**config.mk**
```make
export PLATFORM = asap7
export DESIGN_NAME = mmio_uart_tx
export DESIGN_NICKNAME = d
export VERILOG_FILES = /design/src/rtl/mmio_uart_tx_pkg.sv /design/src/rtl/uart_tx_fifo.sv /design/src/rtl/mmio_uart_tx.sv
export SDC_FILE = /design/constraint.sdc
export NUM_CORES = 1
export LEC_CHECK = 0
export ABC_AREA = 1
export BUFFER_PORTS_ARGS = -buffer_cell BUFx2_ASAP7_75t_R
export CAP_MARGIN = 5
export CORE_ASPECT_RATIO = 1.4
export CORE_MARGIN = 1
export CORE_UTILIZATION = 60
export CORNER = TC
export CTS_BUF_LIST = BUFx16f_ASAP7_75t_R
export DETAILED_ROUTE_END_ITERATION = 8
export GPL_TIMING_DRIVEN = 1
export PLACE_DENSITY_LB_ADDON = 0.2
export SYNTH_ARGS = -nofsm -noshare
export SYNTH_HDL_FRONTEND = slang
export SYNTH_SLANG_ARGS = --single-unit
```
**constraint.sdc**
```tcl
# times in ps, capacitances in fF
create_clock -name clk -period 1015 [get_ports clk]
set_input_delay 101.5 -clock clk [delete_from_list [all_inputs] [get_ports clk]]
set_output_delay 101.5 -clock clk [all_outputs]
set_load 1 [all_outputs]
```
**src/rtl/mmio_uart_tx_pkg.sv**
```systemverilog
// Shared constants and state types for the memory-mapped UART transmitter.
package mmio_uart_tx_pkg;

   // Register offsets, word index d_addr[3:2]
   localparam logic [1:0] OFF_TXDATA = 2'd0;
   localparam logic [1:0] OFF_STATUS = 2'd1;
   localparam logic [1:0] OFF_DIV    = 2'd2;
   localparam logic [1:0] OFF_CTRL   = 2'd3;

   // STATUS bit positions
   localparam int ST_FULL  = 0;
   localparam int ST_EMPTY = 1;
   localparam int ST_BUSY  = 2;

   typedef enum logic [1:0] {IDLE, WAIT, RESP} bus_state_e;
   typedef enum logic [1:0] {S_IDLE, S_START, S_DATA, S_STOP} ser_state_e;

endpackage

```
**src/rtl/uart_tx_fifo.sv**
```systemverilog
// Synchronous FIFO; push ignored when full, pop ignored when empty.
module uart_tx_fifo #(
   parameter int WIDTH = 8,
   parameter int DEPTH = 16
) (
   input  logic                     clk,
   input  logic                     rst,
   input  logic                     push_i,
   input  logic                     pop_i,
   input  logic [WIDTH-1:0]         din_i,
   output logic [WIDTH-1:0]         dout_o,
   output logic                     full_o,
   output logic                     empty_o,
   output logic [$clog2(DEPTH):0]   count_o
);
   localparam int AW = $clog2(DEPTH);
   localparam int CW = AW + 1;

   logic [WIDTH-1:0] mem_q [DEPTH];
   logic [AW-1:0]    wr_ptr_q, rd_ptr_q;
   logic [CW-1:0]    count_q;
   logic             do_push, do_pop;

   assign full_o  = (count_q == CW'(DEPTH));
   assign empty_o = (count_q == '0);
   assign count_o = count_q;
   assign dout_o  = mem_q[rd_ptr_q];
   assign do_push = push_i & ~full_o;
   assign do_pop  = pop_i & ~empty_o;

   // Storage array; contents need no reset since count gates visibility
   always_ff @(posedge clk) begin
      if (do_push) mem_q[wr_ptr_q] <= din_i;
   end

   // Pointers wrap naturally at DEPTH (power of two); count tracks occupancy
   always_ff @(posedge clk or posedge rst) begin
      if (rst) begin
         wr_ptr_q <= '0;
         rd_ptr_q <= '0;
         count_q  <= '0;
      end else begin
         if (do_push) wr_ptr_q <= wr_ptr_q + 1'b1;
         if (do_pop)  rd_ptr_q <= rd_ptr_q + 1'b1;
         case ({do_push, do_pop})
            2'b10:   count_q <= count_q + 1'b1;
            2'b01:   count_q <= count_q - 1'b1;
            default: count_q <= count_q;
         endcase
      end
   end

endmodule

```
**src/rtl/mmio_uart_tx.sv**
```systemverilog
// Memory-mapped 8N1 UART transmitter on the core data port.
// Optional interrupt output and CTRL.irq_en enabled by defining UART_TX_IRQ_EN.
module mmio_uart_tx #(
   parameter int                  WORD_LEN     = 32,
   parameter logic [WORD_LEN-1:0] BASE_ADDR    = 32'hF000_0000,
   parameter int                  FIFO_DEPTH   = 16,
   parameter int                  CLKS_PER_BIT = 78
) (
   input  logic                clk,
   input  logic                rst,
   input  logic                req,
   input  logic [WORD_LEN-1:0] d_addr,
   input  logic                wen,
   input  logic [WORD_LEN-1:0] wmask,
   input  logic [WORD_LEN-1:0] wdata,
   output logic [WORD_LEN-1:0] rdata,
   output logic                data_ready,
   output logic                tx
`ifdef UART_TX_IRQ_EN
   ,output logic               irq
`endif
);
   import mmio_uart_tx_pkg::*;

   localparam int CW = $clog2(FIFO_DEPTH) + 1;

   bus_state_e          bus_q, bus_d;
   ser_state_e          ser_q, ser_d;
   logic [WORD_LEN-1:0] rdata_q, rdata_d, rd_val, status_w;
   logic                dready_q, dready_d;
   logic [15:0]         div_q, div_d;
   logic                push, pop, full, empty;
   logic [CW-1:0]       count;
   logic [7:0]          fifo_dout;
   logic [7:0]          shreg_q, shreg_d;
   logic [15:0]         divl_q, divl_d, cnt_q, cnt_d;
   logic [2:0]          bit_q, bit_d;
   logic                tx_q, tx_d, bit_end;
   logic                hit, push_req;
   logic [1:0]          off;
`ifdef UART_TX_IRQ_EN
   logic                irq_en_q, irq_en_d, irq_q;
`endif

   logic unused_bits;
   assign unused_bits = ^{d_addr[1:0], wmask[WORD_LEN-1:16], wdata[WORD_LEN-1:16]};

   assign hit      = (d_addr[WORD_LEN-1:4] == BASE_ADDR[WORD_LEN-1:4]);
   assign off      = d_addr[3:2];
   assign push_req = hit & wen & (off == OFF_TXDATA) & (wmask[7:0] == 8'hFF);
   assign bit_end  = (cnt_q == divl_q);

   uart_tx_fifo #(.WIDTH(8), .DEPTH(FIFO_DEPTH)) u_fifo (
      .clk     (clk),
      .rst     (rst),
      .push_i  (push),
      .pop_i   (pop),
      .din_i   (wdata[7:0]),
      .dout_o  (fifo_dout),
      .full_o  (full),
      .empty_o (empty),
      .count_o (count)
   );

   // Register read mux; TXDATA and unmapped bits read as zero
   always_comb begin
      status_w           = '0;
      status_w[ST_FULL]  = full;
      status_w[ST_EMPTY] = empty;
      status_w[ST_BUSY]  = (ser_q != S_IDLE);
      status_w[15:8]     = {{(8-CW){1'b0}}, count};
      rd_val             = '0;
      case (off)
         OFF_STATUS: rd_val = status_w;
         OFF_DIV:    rd_val = WORD_LEN'(div_q);
`ifdef UART_TX_IRQ_EN
         OFF_CTRL:   rd_val = WORD_LEN'(irq_en_q);
`endif
         default:    rd_val = '0;
      endcase
   end

   // Bus FSM: single-cycle access, or stall in WAIT while a push finds the FIFO full
   always_comb begin
      bus_d    = bus_q;
      rdata_d  = '0;
      dready_d = 1'b0;
      push     = 1'b0;
      div_d    = div_q;
`ifdef UART_TX_IRQ_EN
      irq_en_d = irq_en_q;
`endif
      case (bus_q)
         IDLE: if (req) begin
            if (push_req && full) begin
               bus_d = WAIT;
            end else begin
               bus_d    = RESP;
               dready_d = 1'b1;
               push     = push_req;
               if (hit && !wen) rdata_d = rd_val;
               if (hit && wen && off == OFF_DIV)
                  div_d = (div_q & ~wmask[15:0]) | (wdata[15:0] & wmask[15:0]);
`ifdef UART_TX_IRQ_EN
               if (hit && wen && off == OFF_CTRL && wmask[0])
                  irq_en_d = wdata[0];
`endif
            end
         end
         WAIT: if (!full) begin
            push     = 1'b1;
            bus_d    = RESP;
            dready_d = 1'b1;
         end
         RESP:    bus_d = IDLE;
         default: bus_d = IDLE;
      endcase
   end

   // Serializer: latch byte and divisor on pop; chain straight into the next frame
   always_comb begin
      ser_d   = ser_q;
      cnt_d   = cnt_q;
      bit_d   = bit_q;
      shreg_d = shreg_q;
      divl_d  = divl_q;
      pop     = 1'b0;
      tx_d    = 1'b1;
      case (ser_q)
         S_IDLE: if (!empty) begin
            pop     = 1'b1;
            shreg_d = fifo_dout;
            divl_d  = div_q;
            cnt_d   = '0;
            ser_d   = S_START;
         end
         S_START: begin
            tx_d = 1'b0;
            if (bit_end) begin
               cnt_d = '0;
               bit_d = '0;
               ser_d = S_DATA;
            end else cnt_d = cnt_q + 1'b1;
         end
         S_DATA: begin
            tx_d = shreg_q[0];
            if (bit_end) begin
               cnt_d   = '0;
               shreg_d = {1'b0, shreg_q[7:1]};
               bit_d   = bit_q + 1'b1;
               if (bit_q == 3'd7) ser_d = S_STOP;
            end else cnt_d = cnt_q + 1'b1;
         end
         S_STOP: begin
            if (bit_end) begin
               cnt_d = '0;
               if (!empty) begin
                  pop     = 1'b1;
                  shreg_d = fifo_dout;
                  divl_d  = div_q;
                  ser_d   = S_START;
               end else ser_d = S_IDLE;
            end else cnt_d = cnt_q + 1'b1;
         end
         default: ser_d = S_IDLE;
      endcase
   end

   // State and output registers; reset aborts any frame or stalled access
   always_ff @(posedge clk or posedge rst) begin
      if (rst) begin
         bus_q    <= IDLE;
         rdata_q  <= '0;
         dready_q <= 1'b0;
         div_q    <= 16'(CLKS_PER_BIT - 1);
         ser_q    <= S_IDLE;
         cnt_q    <= '0;
         bit_q    <= '0;
         shreg_q  <= '0;
         divl_q   <= '0;
         tx_q     <= 1'b1;
      end else begin
         bus_q    <= bus_d;
         rdata_q  <= rdata_d;
         dready_q <= dready_d;
         div_q    <= div_d;
         ser_q    <= ser_d;
         cnt_q    <= cnt_d;
         bit_q    <= bit_d;
         shreg_q  <= shreg_d;
         divl_q   <= divl_d;
         tx_q     <= tx_d;
      end
   end

`ifdef UART_TX_IRQ_EN
   // Interrupt when enabled and the transmitter has fully drained
   always_ff @(posedge clk or posedge rst) begin
      if (rst) begin
         irq_en_q <= 1'b0;
         irq_q    <= 1'b0;
      end else begin
         irq_en_q <= irq_en_d;
         irq_q    <= irq_en_q & empty & (ser_q == S_IDLE);
      end
   end
   assign irq = irq_q;
`endif

   assign rdata      = rdata_q;
   assign data_ready = dready_q;
   assign tx         = tx_q;

endmodule

```
### Word level (Yosys, flattened, before mapping)

Memories as Yosys holds them, arrays and structs flattened.
Index checks and enable logic that the tools add are counted.

* bits in registers: 110
* output and inout bits: 34
* bits in writable memories: 128
* memories: 1
* input port bits: 100

* add/subtract/negate cells: 6
* equality and inequality tests: 20
* reductions and logical operators: 21
* bitwise logic cells: 12
* multiplexer cells: 43

Memories
* u_fifo.mem_q: words 16, bits a word 8, rd ports 1, clocked after memory_dff 0, wr ports 1, RTL line uart_tx_fifo.sv:19 `logic [WIDTH-1:0] mem_q [DEPTH];`

Operator list (count)
* 32-bit 2-to-1 mux: 4
* 16-bit one-hot mux with 2 select lines: 3
* 16-bit 2-to-1 mux: 4
* 16-bit bitwise AND: 2
* 28-bit equality test, second input constant: 1
* 8-bit 2-to-1 mux: 3
* 8-bit one-hot mux with 3 select lines: 1
* 16-bit by 1-bit adder with 16-bit output, second input constant: 1
* 16-bit equality test: 1
* 2-bit 2-to-1 mux: 8
* 16-bit NOT: 1
* 16-bit bitwise OR: 1
* 2-bit != test, second input constant: 7
* 1-bit 2-to-1 mux: 10
* 5-bit one-hot mux with 2 select lines: 1
* 4-bit by 1-bit adder with 4-bit output, second input constant: 2
* 2-bit by 1-bit equality test with 1-bit output, second input constant: 4
* 2-bit equality test, second input constant: 4
* 8-bit equality test, second input constant: 1
* 1-bit one-hot mux with 2 select lines: 4
* 2-bit one-hot mux with 4 select lines: 1
* 2-bit nonzero test: 4
* 2-bit zero test: 3
* 3-bit 2-to-1 mux: 2
* 18 further kinds: 29

### Longest topological paths before layout

Gate-level depths: netlist (run 1).

* depth in word-level cells: 11
* mapped depth: 18

### Cells and area by module

A second synthesis (run 1) with hierarchy kept.

* cell total of the unflattened synthesis: 1269
* area total of the unflattened synthesis: 173.910 um2

Modules (own cells, without submodules)
* uart_tx_fifo: instances 1, area an instance 102.497 um2, cells each 745
* mmio_uart_tx: instances 1, area an instance 71.413 um2, cells each 524

### Worst setup path before layout (run 1)

OpenSTA, ideal clock, no wires.

* path type: register -> register
* from: reg cnt_q[11]
* to: reg u_fifo.count_q[3], in the netlist u_fifo.count_o[3]
* clock period less this slack: 486.9 ps
* data required time: 996.1 ps
* cell stages (with the launch flop): 17
* arrival time: 468.0 ps
* buffers on the path: 2
* slack: 528.1 ps
* cell sequence: DFFASRHQNx1 > XNOR2x2 > AND3x1 > NAND3x1 > OAI21x1 > AND2x2 > BUFx2 > BUFx2 > NAND2x1 > INVx1 > FAx1 > INVx1 > FAx1 > INVx1 > OAI21x1 > NAND2x1 > XOR2x2

* cells in the longest elaborated chain, start to end: 6

RTL lines
* start, declared: RTL line mmio_uart_tx.sv:36 `logic [15:0] divl_q, divl_d, cnt_q, cnt_d;`
* start signal, assigned: RTL line mmio_uart_tx.sv:188 `cnt_q <= cnt_d;`
* 16-bit equality test *: RTL line mmio_uart_tx.sv:51 `assign bit_end = (cnt_q == divl_q);`
* 1-bit 2-to-1 mux *: RTL line mmio_uart_tx.sv:155 `if (bit_end) begin`
* 1-bit one-hot mux with 2 select lines *: RTL line mmio_uart_tx.sv:129 `case (ser_q)`
* 1-bit bitwise AND *: RTL line uart_tx_fifo.sv:29 `assign do_pop = pop_i & ~empty_o;`
* 2-bit by 1-bit equality test with 1-bit output or 2-bit equality test (tied branches): RTL line uart_tx_fifo.sv:45 `case ({do_push, do_pop})`
* 5-bit one-hot mux with 2 select lines or 2-bit nonzero test (tied branches)
* end signal, assigned: RTL line uart_tx_fifo.sv:46 `2'b10: count_q <= count_q + 1'b1;`
* end signal, assigned: RTL line uart_tx_fifo.sv:47 `2'b01: count_q <= count_q - 1'b1;`
* end signal, assigned: RTL line uart_tx_fifo.sv:48 `default: count_q <= count_q;`
* end, declared: RTL line uart_tx_fifo.sv:21 `logic [CW-1:0] count_q;`

Every way passes the cells marked *; elsewhere a longest branch is shown, timed or not.
A chain may end at the register's enable or synchronous reset.

### Worst setup path in the final report (run 1)

* from: reg u_fifo.rd_ptr_q[0]
* to: reg shreg_q[0]

* cells in the longest elaborated chain, start to end: 4

RTL lines
* start, declared: RTL line uart_tx_fifo.sv:20 `logic [AW-1:0] wr_ptr_q, rd_ptr_q;`
* start signal, assigned: RTL line uart_tx_fifo.sv:44 `if (do_pop) rd_ptr_q <= rd_ptr_q + 1'b1;`
* memory 16 x 8 bit *
* 8-bit 2-to-1 mux *: RTL line mmio_uart_tx.sv:130, mmio_uart_tx.sv:157
* 8-bit 2-to-1 mux: RTL line mmio_uart_tx.sv:155
* 8-bit one-hot mux with 3 select lines *: RTL line mmio_uart_tx.sv:129
* end signal, assigned: RTL line mmio_uart_tx.sv:190 `shreg_q <= shreg_d;`
* end, declared: RTL line mmio_uart_tx.sv:35 `logic [7:0] shreg_q, shreg_d;`

Every way passes the cells marked *; elsewhere a longest branch is shown, timed or not. The select of a mux whose other input is x is not followed.

==> results of run 1 <==
==> state kept, by name, indices dropped and copies added (netlist names), 2 cells and up <==
| register | count |
|---|---|
| div_q | 16 |
| cnt_q | 16 |
| shreg_q | 8 |
| u_fifo.mem_q | 128 |
| ser_q | 2 |
| u_fifo.wr_ptr_q | 4 |
| bit_q | 3 |
| bus_q | 2 |
| u_fifo.rd_ptr_q | 4 |
| rdata | 16 |
| u_fifo.count_o | 5 |
| divl_q | 16 |
==> kinds of logic after synthesis <==
logic type	count (synthesis)	synth area share, %
simple gates	505	28.9
compound gates	350	20.1
other cells	2	0.0453
xor+xnor	26	2.16
fa+ha+maj	2	0.211
flops	222	37.7
buf+inv	358	10.9
==> critical path: stages (launching register included) <==
cell and delay [ps]:
DFFASRHQNx1_ASAP7_75t_R 55, BUFx3_ASAP7_75t_R 68, INVx1_ASAP7_75t_R 126, NOR2x1_ASAP7_75t_R 106, BUFx3_ASAP7_75t_R 52, INVx1_ASAP7_75t_R 36
OA21x2_ASAP7_75t_R 31, OA211x2_ASAP7_75t_R 39, NOR2x1_ASAP7_75t_R 13, AOI211x1_ASAP7_75t_R 27, OAI22x1_ASAP7_75t_R 17
==> where the power goes <==
part,internal (mW),leakage (nW),switching (mW)
logic,0.00989,123,0.0201
clock network,0.106,8.49,0.0965
registers,0.214,41.9,0.000704
==> final cells by class <==
cell class              count  area [um2]
repair buffers             98        7.48
tie cells                 110        4.81
clock inverters             9       0.729
multi-input cells         883        99.3
inverters                 245        10.8
fillers                  1751         113
flip-flops and latches    222        73.0
clock buffers              15        4.81
well taps                 156        4.55
==> layout by cell type (no fill, tap or decap), drive strengths merged, types with 3 or more instances in the layout <==
master	instances
AO22	7
AND2	32
TIEHI	94
DFFHQN	128
NOR2	80
INV	254
OR2	3
OAI21	142
XOR2	10
AO221	18
AOI211	4
NAND3	129
NOR3	7
BUF	113
OR3	16
AO21	71
OA211	11
TIELO	16
AND3	48
OA21	75
NAND2	183
AOI21	11
XNOR2	16
DFFASRHQN	94
OAI22	7
AND4	5
==> path summary, 6_finish.rpt <==
check	start	to	slack, ps
worst min register to register	bit_q[2]$_DFFE_PP0P_	bit_q[2]$_DFFE_PP0P_	57
max in group asynchronous	rst	div_q[0]$_DFFE_PP1P_	787
worst min-delay path	bit_q[2]$_DFFE_PP0P_	bit_q[2]$_DFFE_PP0P_	57
worst max register to register	u_fifo.rd_ptr_q[0]$_DFFE_PP0P_	shreg_q[0]$_DFFE_PP0P_	398
min in group asynchronous	rst	cnt_q[14]$_DFFE_PP0P_	61
worst max-delay path	u_fifo.rd_ptr_q[0]$_DFFE_PP0P_	shreg_q[0]$_DFFE_PP0P_	398
==> layer usage <==
metal	up-vias	track usage [%]
M1	4775	-
M2	6923	24.7
M3	559	26.0
M4	74	1.43
M5	0	2.03
M6	0	0
M7	-	0
==> out/qor.txt, run 1 <==
status - complete, no violations
Final Worst Setup Slack - 398 ps
M4 WL post-DR - 279 um
largest net degree at the start of global routing - 53
Synth Flop Type - DFFHQNx1_ASAP7_75t_R
Worst Max-Slew Pin Slew - 264 ps
M3 wire length - 2030 um
violation count after the first detailed-route iteration - 261
total leakage power - 174 nW
Detailed Place HPWL - 2490 um
die height - 23.2 um
max-slew violations - 0
worst skew pair latency - 69 ps
WL M2 - 1300 um
Final Instance Area - 205 um2
largest driver fanout on the critical path - 43
root buf cell - BUFx16f_ASAP7_75t_R
required time at the worst-slack endpoint - 1060 ps
dpl cells - 1714
# clock sinks - 222
count leader, synth - INVx1_ASAP7_75t_R
mean instance size in the synthesized netlist - 0.132 um2
Post-DP Area - 200 um2
total wire length after detailed routing - 3700 um
type of the worst min-delay path - reg2reg
category of the worst setup path launch point - flip-flop
cell count of the worst hold path - 1
Netlist Area Pre-Place - 193 um2
Max IR drop VDD - 1550 uV
number of vias per cell - 7.09
hold slack - 57.3 ps
sequential cell area fraction in the yosys report - 37.7%
Tot Pwr - 0.448 mW
maximum achievable frequency - 1620 MHz
biggest area consumer among synthesized cells - DFFHQNx1_ASAP7_75t_R
total power divided by cell area - 2180 nW/um2
Yosys warning total - 1
maximum number of buffers from clock root to sink - 3
global route overflow - 0
total number of H-tree levels - 1
placeable core region - 318 um2
overall die area - 399 um2
Overall Global Routing Usage - 11.3%
top-area cell type share of the netlist area - 19.3%
CTS-repair resized insts - 0
number of setup violations in the final report - 0
port bufs - 83
Worst Reg-to-Reg Cells - 10
Routed wire per std cell - 2.13 um
die width - 17.2 um
highest metal layer with signal wires - M5
gpl congestion - 0.591
Rel. slew slack - 17.4%
setup repair bufs after CTS - 0
Fin Setup TNS - 0 ps
type of the worst setup path - reg2reg
Finished Layout Cells - 1738
vias in the first global route - 11500
effective utilization at floorplan - 60.7%
Clk pin slew, worst setup/hold paths - 17 ps
Async S/R FF share, synth - 42.3%
largest cells by area after synthesis - DFFHQNx1_ASAP7_75t_R, DFFASRHQNx1_ASAP7_75t_R, NAND3x1_ASAP7_75t_R
CTS Hold Bufs - 0
number of CTS-inserted buffers - 14
row count - 78
worst slack at placement - 402 ps
number of flip-flops and latches in the synthesized netlist - 222
# Max-Cap Violations - 0
worst endpoint data arrival time - 662 ps
Critical Path End Type - flip-flop
endpoints failing hold - 0
I/O pin count - 134
Initial DRT Pass Iterations - 4
total DRC errors in the routed layout - 0
antenna violation net count after detailed routing - 0
unrepaired setup endpoints after global routing - no
period utilization - 60.7%
post-synthesis to final-layout area growth - 6.28%
layout net count - 1676
CTS tree - built
Post-Synthesis Cells - 1465
count of unique library cells instantiated by Yosys - 39
share of final-layout standard cells stronger than drive strength 1 - 18.8%
fin crit period - 617 ps
Post-Route Skew - 6.55 ps
total via count after detailed routing - 12300
wire length of the first global-routing pass - 5930 um
antenna cell count - 0
most frequent cells after synthesis - INVx1_ASAP7_75t_R, NAND2x1_ASAP7_75t_R, OAI21x1_ASAP7_75t_R, DFFHQNx1_ASAP7_75t_R, NAND3x1_ASAP7_75t_R
final core occ - 64.5%
Power figures use the tool's default switching activity.
==> run 2: changes to the inputs <==
- CORE_UTILIZATION: 60 -> 55
- clock period: 1015 -> 500 ps (I/O delays scaled with it)
==> run 2 against run 1 <==
Net effect:
- via count rose by 0.57%
- clock-buffer cell count fell by 2
- critical endpoint is now u_fifo.count_o[3]$_DFFE_PP0P_
- critical path depth rose by 4
==> out/qor.txt, run 2 (synthesis results as in run 1) <==
top library cells by usage in the layout, fill and taps aside - INVx1_ASAP7_75t_R, NAND2x1_ASAP7_75t_R, OAI21x1_ASAP7_75t_R, DFFHQNx1_ASAP7_75t_R, NAND3x1_ASAP7_75t_R
layout net count - 1692
type of the worst setup path - reg2reg
Clk pin slew, worst setup/hold paths - 17 ps
start point of the worst hold path - wdata[10]
violation count after the first detailed-route iteration - 212
port bufs - 83
cell with the most instances on the worst path - INVx1_ASAP7_75t_R
Initial DRT Pass Iterations - 4
Worst Max-Slew Pin Slew - 229 ps
Worst Reg-to-Reg Cells - 14
Final Instance Area - 207 um2
post-synthesis to final-layout area growth - 6.85%
required time at the worst-slack endpoint - 550 ps
Tot Pwr - 0.866 mW
R2R Path Start - cnt_q[11]$_DFFE_PP0P_
total DRC errors in the routed layout - 0
# clock sinks - 222
vias in the first global route - 11600
status - complete, no violations
number of vias per cell - 7.05
worst endpoint data arrival time - 495 ps
die width - 17.8 um
Post-DP Area - 202 um2
share of final-layout standard cells stronger than drive strength 1 - 19.3%
I/O pin count - 134
CP Depth - 14
die height - 24.2 um
maximum number of buffers from clock root to sink - 3
Max IR drop VDD - 4030 uV
number of setup violations in the final report - 0
antenna cell count - 0
overall die area - 432 um2
Detailed Place HPWL - 2610 um
effective utilization at floorplan - 56.1%
Fin Setup TNS - 0 ps
Critical Path Source - cnt_q[11]$_DFFE_PP0P_
gpl congestion - 0.569
family of cells with the greatest summed delay on the critical path - simple AND/OR/NAND/NOR gates
number of CTS-inserted buffers - 13
endpoints failing hold - 0
WL M2 - 1330 um
fraction of power consumed by sequential logic - 50.3%
wire length of the first global-routing pass - 5960 um
# Max-Cap Violations - 0
Switching Share - 26.1%
setup repair bufs after CTS - 0
part of the total power dissipated in the clock network - 42.6%
type of the worst min-delay path - in2reg
total number of H-tree levels - 1
unrepaired setup endpoints after global routing - no
cell-internal power - 0.639 mW
CTS Hold Bufs - 0
global route overflow - 0
category of the worst setup path launch point - flip-flop
maximum single-stage delay on the critical path - 81 ps
total power divided by cell area - 4190 nW/um2
row count - 81
total wire length after detailed routing - 3830 um
Rel. slew slack - 28.3%
CTS-repair resized insts - 0
Routed wire per std cell - 2.17 um
Overall Global Routing Usage - 10.5%
slack of the worst reg-to-reg path - 55 ps
largest register by flop count - u_fifo.mem_q
max reg flops - 128
worst-path cell chain - XNOR2x2, AND3x1, NAND3x1, OAI21x1, AND2x2, NAND2x1, INVx1, FAx1, INVx1, FAx1, INVx1, OAI21x1, NAND2x1, XOR2x2
total via count after detailed routing - 12400
root buf cell - BUFx16f_ASAP7_75t_R
largest driver fanout on the critical path - 6
period utilization - 89.0%
leading cell type in the layout, fill and taps excluded - INVx1_ASAP7_75t_R
fin crit period - 445 ps
placeable core region - 345 um2
cell type of the slowest stage on the worst timing path - DFFASRHQNx1_ASAP7_75t_R
Critical Path End Type - flip-flop
total leakage power - 177 nW
maximum achievable frequency - 2250 MHz
switching pwr - 0.226 mW
capture point of the worst path - u_fifo.count_o[3]$_DFFE_PP0P_
crit path buf inv count - 3
M4 WL post-DR - 309 um
endpoint of the most critical register-to-register path - u_fifo.count_o[3]$_DFFE_PP0P_
Post-Route Skew - 9.54 ps
relative contribution of combinational cells to total power - 7.1%
M3 wire length - 2080 um
largest net degree at the start of global routing - 67
max-slew violations - 0
CTS tree - built
antenna violation net count after detailed routing - 0
worst skew pair latency - 71 ps
==> run 2: cell count changes in the layout (fill, tap and decap cells not counted), sizes merged <==
cell,change
BUF,+15
==> run 2: power by group through the flow <==
stage / Clock, mW / Sequential (mW) / Combinational (mW)
finish: 0.369 / 0.435 / 0.0615
global route: 0.383 / 0.435 / 0.0648
CTS: 0.371 / 0.436 / 0.0611
detailed placement: 0 / 0.450 / 0.0610
global placement: 0 / 0.450 / 0.0606
floorplan: 0 / 0.449 / 0.0477
==> run 2: worst reg2reg max path, stage delays in order, from the launching register on <==
cell and delay (ps):
DFFASRHQNx1_ASAP7_75t_R 81, XNOR2x2_ASAP7_75t_R 44, AND3x1_ASAP7_75t_R 19, NAND3x1_ASAP7_75t_R 23, OAI21x1_ASAP7_75t_R 23, AND2x2_ASAP7_75t_R 32
NAND2x1_ASAP7_75t_R 15, INVx1_ASAP7_75t_R 19, FAx1_ASAP7_75t_R 38, INVx1_ASAP7_75t_R 21, FAx1_ASAP7_75t_R 36, INVx1_ASAP7_75t_R 20
OAI21x1_ASAP7_75t_R 12, NAND2x1_ASAP7_75t_R 14, XOR2x2_ASAP7_75t_R 33
==> run 2: cell type report <==
class / instances / area, um2
Tie cell: 110 / 4.81
Sequential cell: 222 / 73.0
Multi-Input combinational cell: 883 / 99.3
Timing Repair Buffer: 115 / 9.26
Tap cell: 162 / 4.72
Fill cell: 1868 / 138
Inverter: 245 / 10.8
Clock buffer: 13 / 4.17
Clock inverter: 9 / 0.525
==> run 2: metrics by stage <==
stage	hold WS [ps]	util, %	std cells	worst slack, ps
floorplan	55.0	-	1573	13.1
global placement	56.8	58.5	1737	65.6
detailed placement	57.4	58.5	1737	59.5
CTS	12.1	59.9	1759	53.3
global route	13.7	59.9	1759	35.8
finish	11.2	59.9	1759	55.1
==> run 2: how the worst min path moves through the flow <==
stage	endpoint	slack (ps)	cells past startpoint
global placement	bit_q[2]$_DFFE_PP0P_	57	1
global route	div_q[9]$_DFFE_PP0P_	14	4
floorplan	bit_q[2]$_DFFE_PP0P_	55	1
finish	div_q[10]$_DFFE_PP0P_	11	4
CTS	div_q[10]$_DFFE_PP0P_	12	4
detailed placement	bit_q[2]$_DFFE_PP0P_	57	1
==> run 2: per-layer routing <==
metal	global-route usage (%)	vias up	share of wire, %
M4	1.45	71	8.1
M3	24.2	560	54
M2	22.9	6962	35
M7	0	-	0
M5	2.22	2	2.8
M1	-	4806	-
M6	0	0	0
==> run 3: changes to the inputs <==
- CELL_PAD_IN_SITES_DETAIL_PLACEMENT: unset -> 0
- CELL_PAD_IN_SITES_GLOBAL_PLACEMENT: unset -> 1
- CORE_UTILIZATION: 55 -> 44
==> run 3 against run 2 <==
Net effect:
- non-clock buffer count stayed put
- combinational power is 1% higher
- largest cell class unchanged
- flip-flop and latch count did not move
- critical path depth unchanged
==> out/qor.txt, run 3 (synthesis results as in run 1) <==
status - complete, no violations
post-synthesis to final-layout area growth - 7.48%
M4 WL post-DR - 274 um
share of final-layout standard cells stronger than drive strength 1 - 19.6%
required time at the worst-slack endpoint - 551 ps
largest net degree at the start of global routing - 73
largest register by flop count - u_fifo.mem_q
total power divided by cell area - 4360 nW/um2
leading cell type in the layout, fill and taps excluded - INVx1_ASAP7_75t_R
placeable core region - 434 um2
CTS Hold Bufs - 0
period utilization - 88.5%
Fin Setup TNS - 0 ps
combined area of the multi-input logic cells - 99.3 um2
antenna violation net count after detailed routing - 0
CTS tree - built
violation count after the first detailed-route iteration - 301
M3 wire length - 2250 um
maximum achievable frequency - 2260 MHz
total leakage power - 178 nW
effective utilization at floorplan - 44.6%
WL M2 - 1590 um
Overall Global Routing Usage - 9.49%
die width - 19.7 um
setup repair bufs after CTS - 0
worst slack at placement - 58.1 ps
total number of H-tree levels - 1
root buf cell - BUFx16f_ASAP7_75t_R
Routed wire per std cell - 2.37 um
unrepaired setup endpoints after global routing - no
Worst Max-Slew Pin Slew - 262 ps
Critical Path End Type - flip-flop
R2R Path Start - cnt_q[11]$_DFFE_PP0P_
wire length of the first global-routing pass - 6360 um
area taken by flip-flops and latches - 73.0 um2
Final Worst Setup Slack - 57.3 ps
port bufs - 83
max reg flops - 128
total DRC errors in the routed layout - 0
global route overflow - 0
hold worst-path end - div_q[9]$_DFFE_PP0P_
largest driver fanout on the critical path - 6
cell count of the worst hold path - 4
layout net count - 1693
total via count after detailed routing - 12400
endpoint of the most critical register-to-register path - u_fifo.count_o[3]$_DFFE_PP0P_
Max IR drop VDD - 3570 uV
category of the worst setup path launch point - flip-flop
number of fillers in the final layout - 2326
die height - 26.8 um
endpoints failing hold - 0
number of setup violations in the final report - 0
# clock sinks - 222
Clk pin slew, worst setup/hold paths - 17 ps
# Max-Cap Violations - 0
top library cells by usage in the layout, fill and taps aside - INVx1_ASAP7_75t_R, NAND2x1_ASAP7_75t_R, OAI21x1_ASAP7_75t_R, DFFHQNx1_ASAP7_75t_R, NAND3x1_ASAP7_75t_R
maximum number of buffers from clock root to sink - 3
max-slew violations - 0
Initial DRT Pass Iterations - 4
start point of the worst hold path - wdata[9]
type of the worst setup path - reg2reg
Worst Reg-to-Reg Cells - 14
slack of the worst reg-to-reg path - 57 ps
number of vias per cell - 6.99
final core occ - 47.9%
Detailed Place HPWL - 2780 um
worst skew pair latency - 70 ps
type of the worst min-delay path - in2reg
fin crit period - 443 ps
overall die area - 528 um2
I/O pin count - 134
total wire length after detailed routing - 4230 um
number of CTS-inserted buffers - 14
antenna cell count - 0
Post-Route Skew - 7.67 ps
Finished Layout Cells - 1781
dpl cells - 1757
gpl congestion - 0.552
CTS-repair resized insts - 0
worst endpoint data arrival time - 493 ps
vias in the first global route - 11400
row count - 91
Rel. slew slack - 18.0%
## run 3: cell types whose count changed in the layout (fill, tap and decap cells not counted), sizes merged
cell,before,now
BUF,128,130
## run 3: layer usage
layer	part of all wire (%)	track usage, %
M7	0	0
M6	0	0
M5	2.6	1.91
M4	6.5	1.39
M3	53	21.2
M2	38	21.2
## run 3: final cells by class
type,instances,area share [%]
repair buffers,115,4.46
multi-input cells,883,47.8
well taps,182,2.55
inverters,245,5.21
flip-flops and latches,222,35.1
tie cells,110,2.32
clock buffers,15,2.32
clock inverters,9,0.253
## run 3: worst max-delay path by stage
| stage | from | slack [ps] | to |
|---|---|---|---|
| 6_report | cnt_q[11]$_DFFE_PP0P_ | 57 | u_fifo.count_o[3]$_DFFE_PP0P_ |
| 5_1_grt | cnt_q[11]$_DFFE_PP0P_ | 37 | u_fifo.count_o[3]$_DFFE_PP0P_ |
| 4_1_cts | cnt_q[11]$_DFFE_PP0P_ | 52 | u_fifo.count_o[3]$_DFFE_PP0P_ |
| 3_5_place_dp | cnt_q[11]$_DFFE_PP0P_ | 58 | u_fifo.count_o[3]$_DFFE_PP0P_ |
| 3_3_place_gp | cnt_q[11]$_DFFE_PP0P_ | 62 | u_fifo.count_o[3]$_DFFE_PP0P_ |
| 2_1_floorplan | cnt_q[11]$_DFFE_PP0P_ | 13 | u_fifo.count_o[3]$_DFFE_PP0P_ |
## run 3: metrics by stage
step           total power, mW  hold WS, ps  cell area [um2]
4_1_cts                  0.909         9.18              208
3_3_place_gp             0.511         56.5              202
3_5_place_dp             0.512         58.0              202
2_1_floorplan            0.497         55.0              198
6_report                 0.905         14.0              208
5_1_grt                  0.927         7.38              208
## run 3: power breakdown
part / switching [mW] / total [mW] / internal (mW)
logic: 0.0420 / 0.0623 / 0.0202
registers: 0.00129 / 0.436 / 0.435
clock network: 0.195 / 0.407 / 0.212
## run 3: worst max-delay path: stages (launching register included)
cell	delay [ps]
DFFASRHQNx1_ASAP7_75t_R	80
XNOR2x2_ASAP7_75t_R	43
AND3x1_ASAP7_75t_R	18
NAND3x1_ASAP7_75t_R	22
OAI21x1_ASAP7_75t_R	22
AND2x2_ASAP7_75t_R	32
NAND2x1_ASAP7_75t_R	15
INVx1_ASAP7_75t_R	19
FAx1_ASAP7_75t_R	37
INVx1_ASAP7_75t_R	21
FAx1_ASAP7_75t_R	35
INVx1_ASAP7_75t_R	19
OAI21x1_ASAP7_75t_R	11
NAND2x1_ASAP7_75t_R	14
XOR2x2_ASAP7_75t_R	33
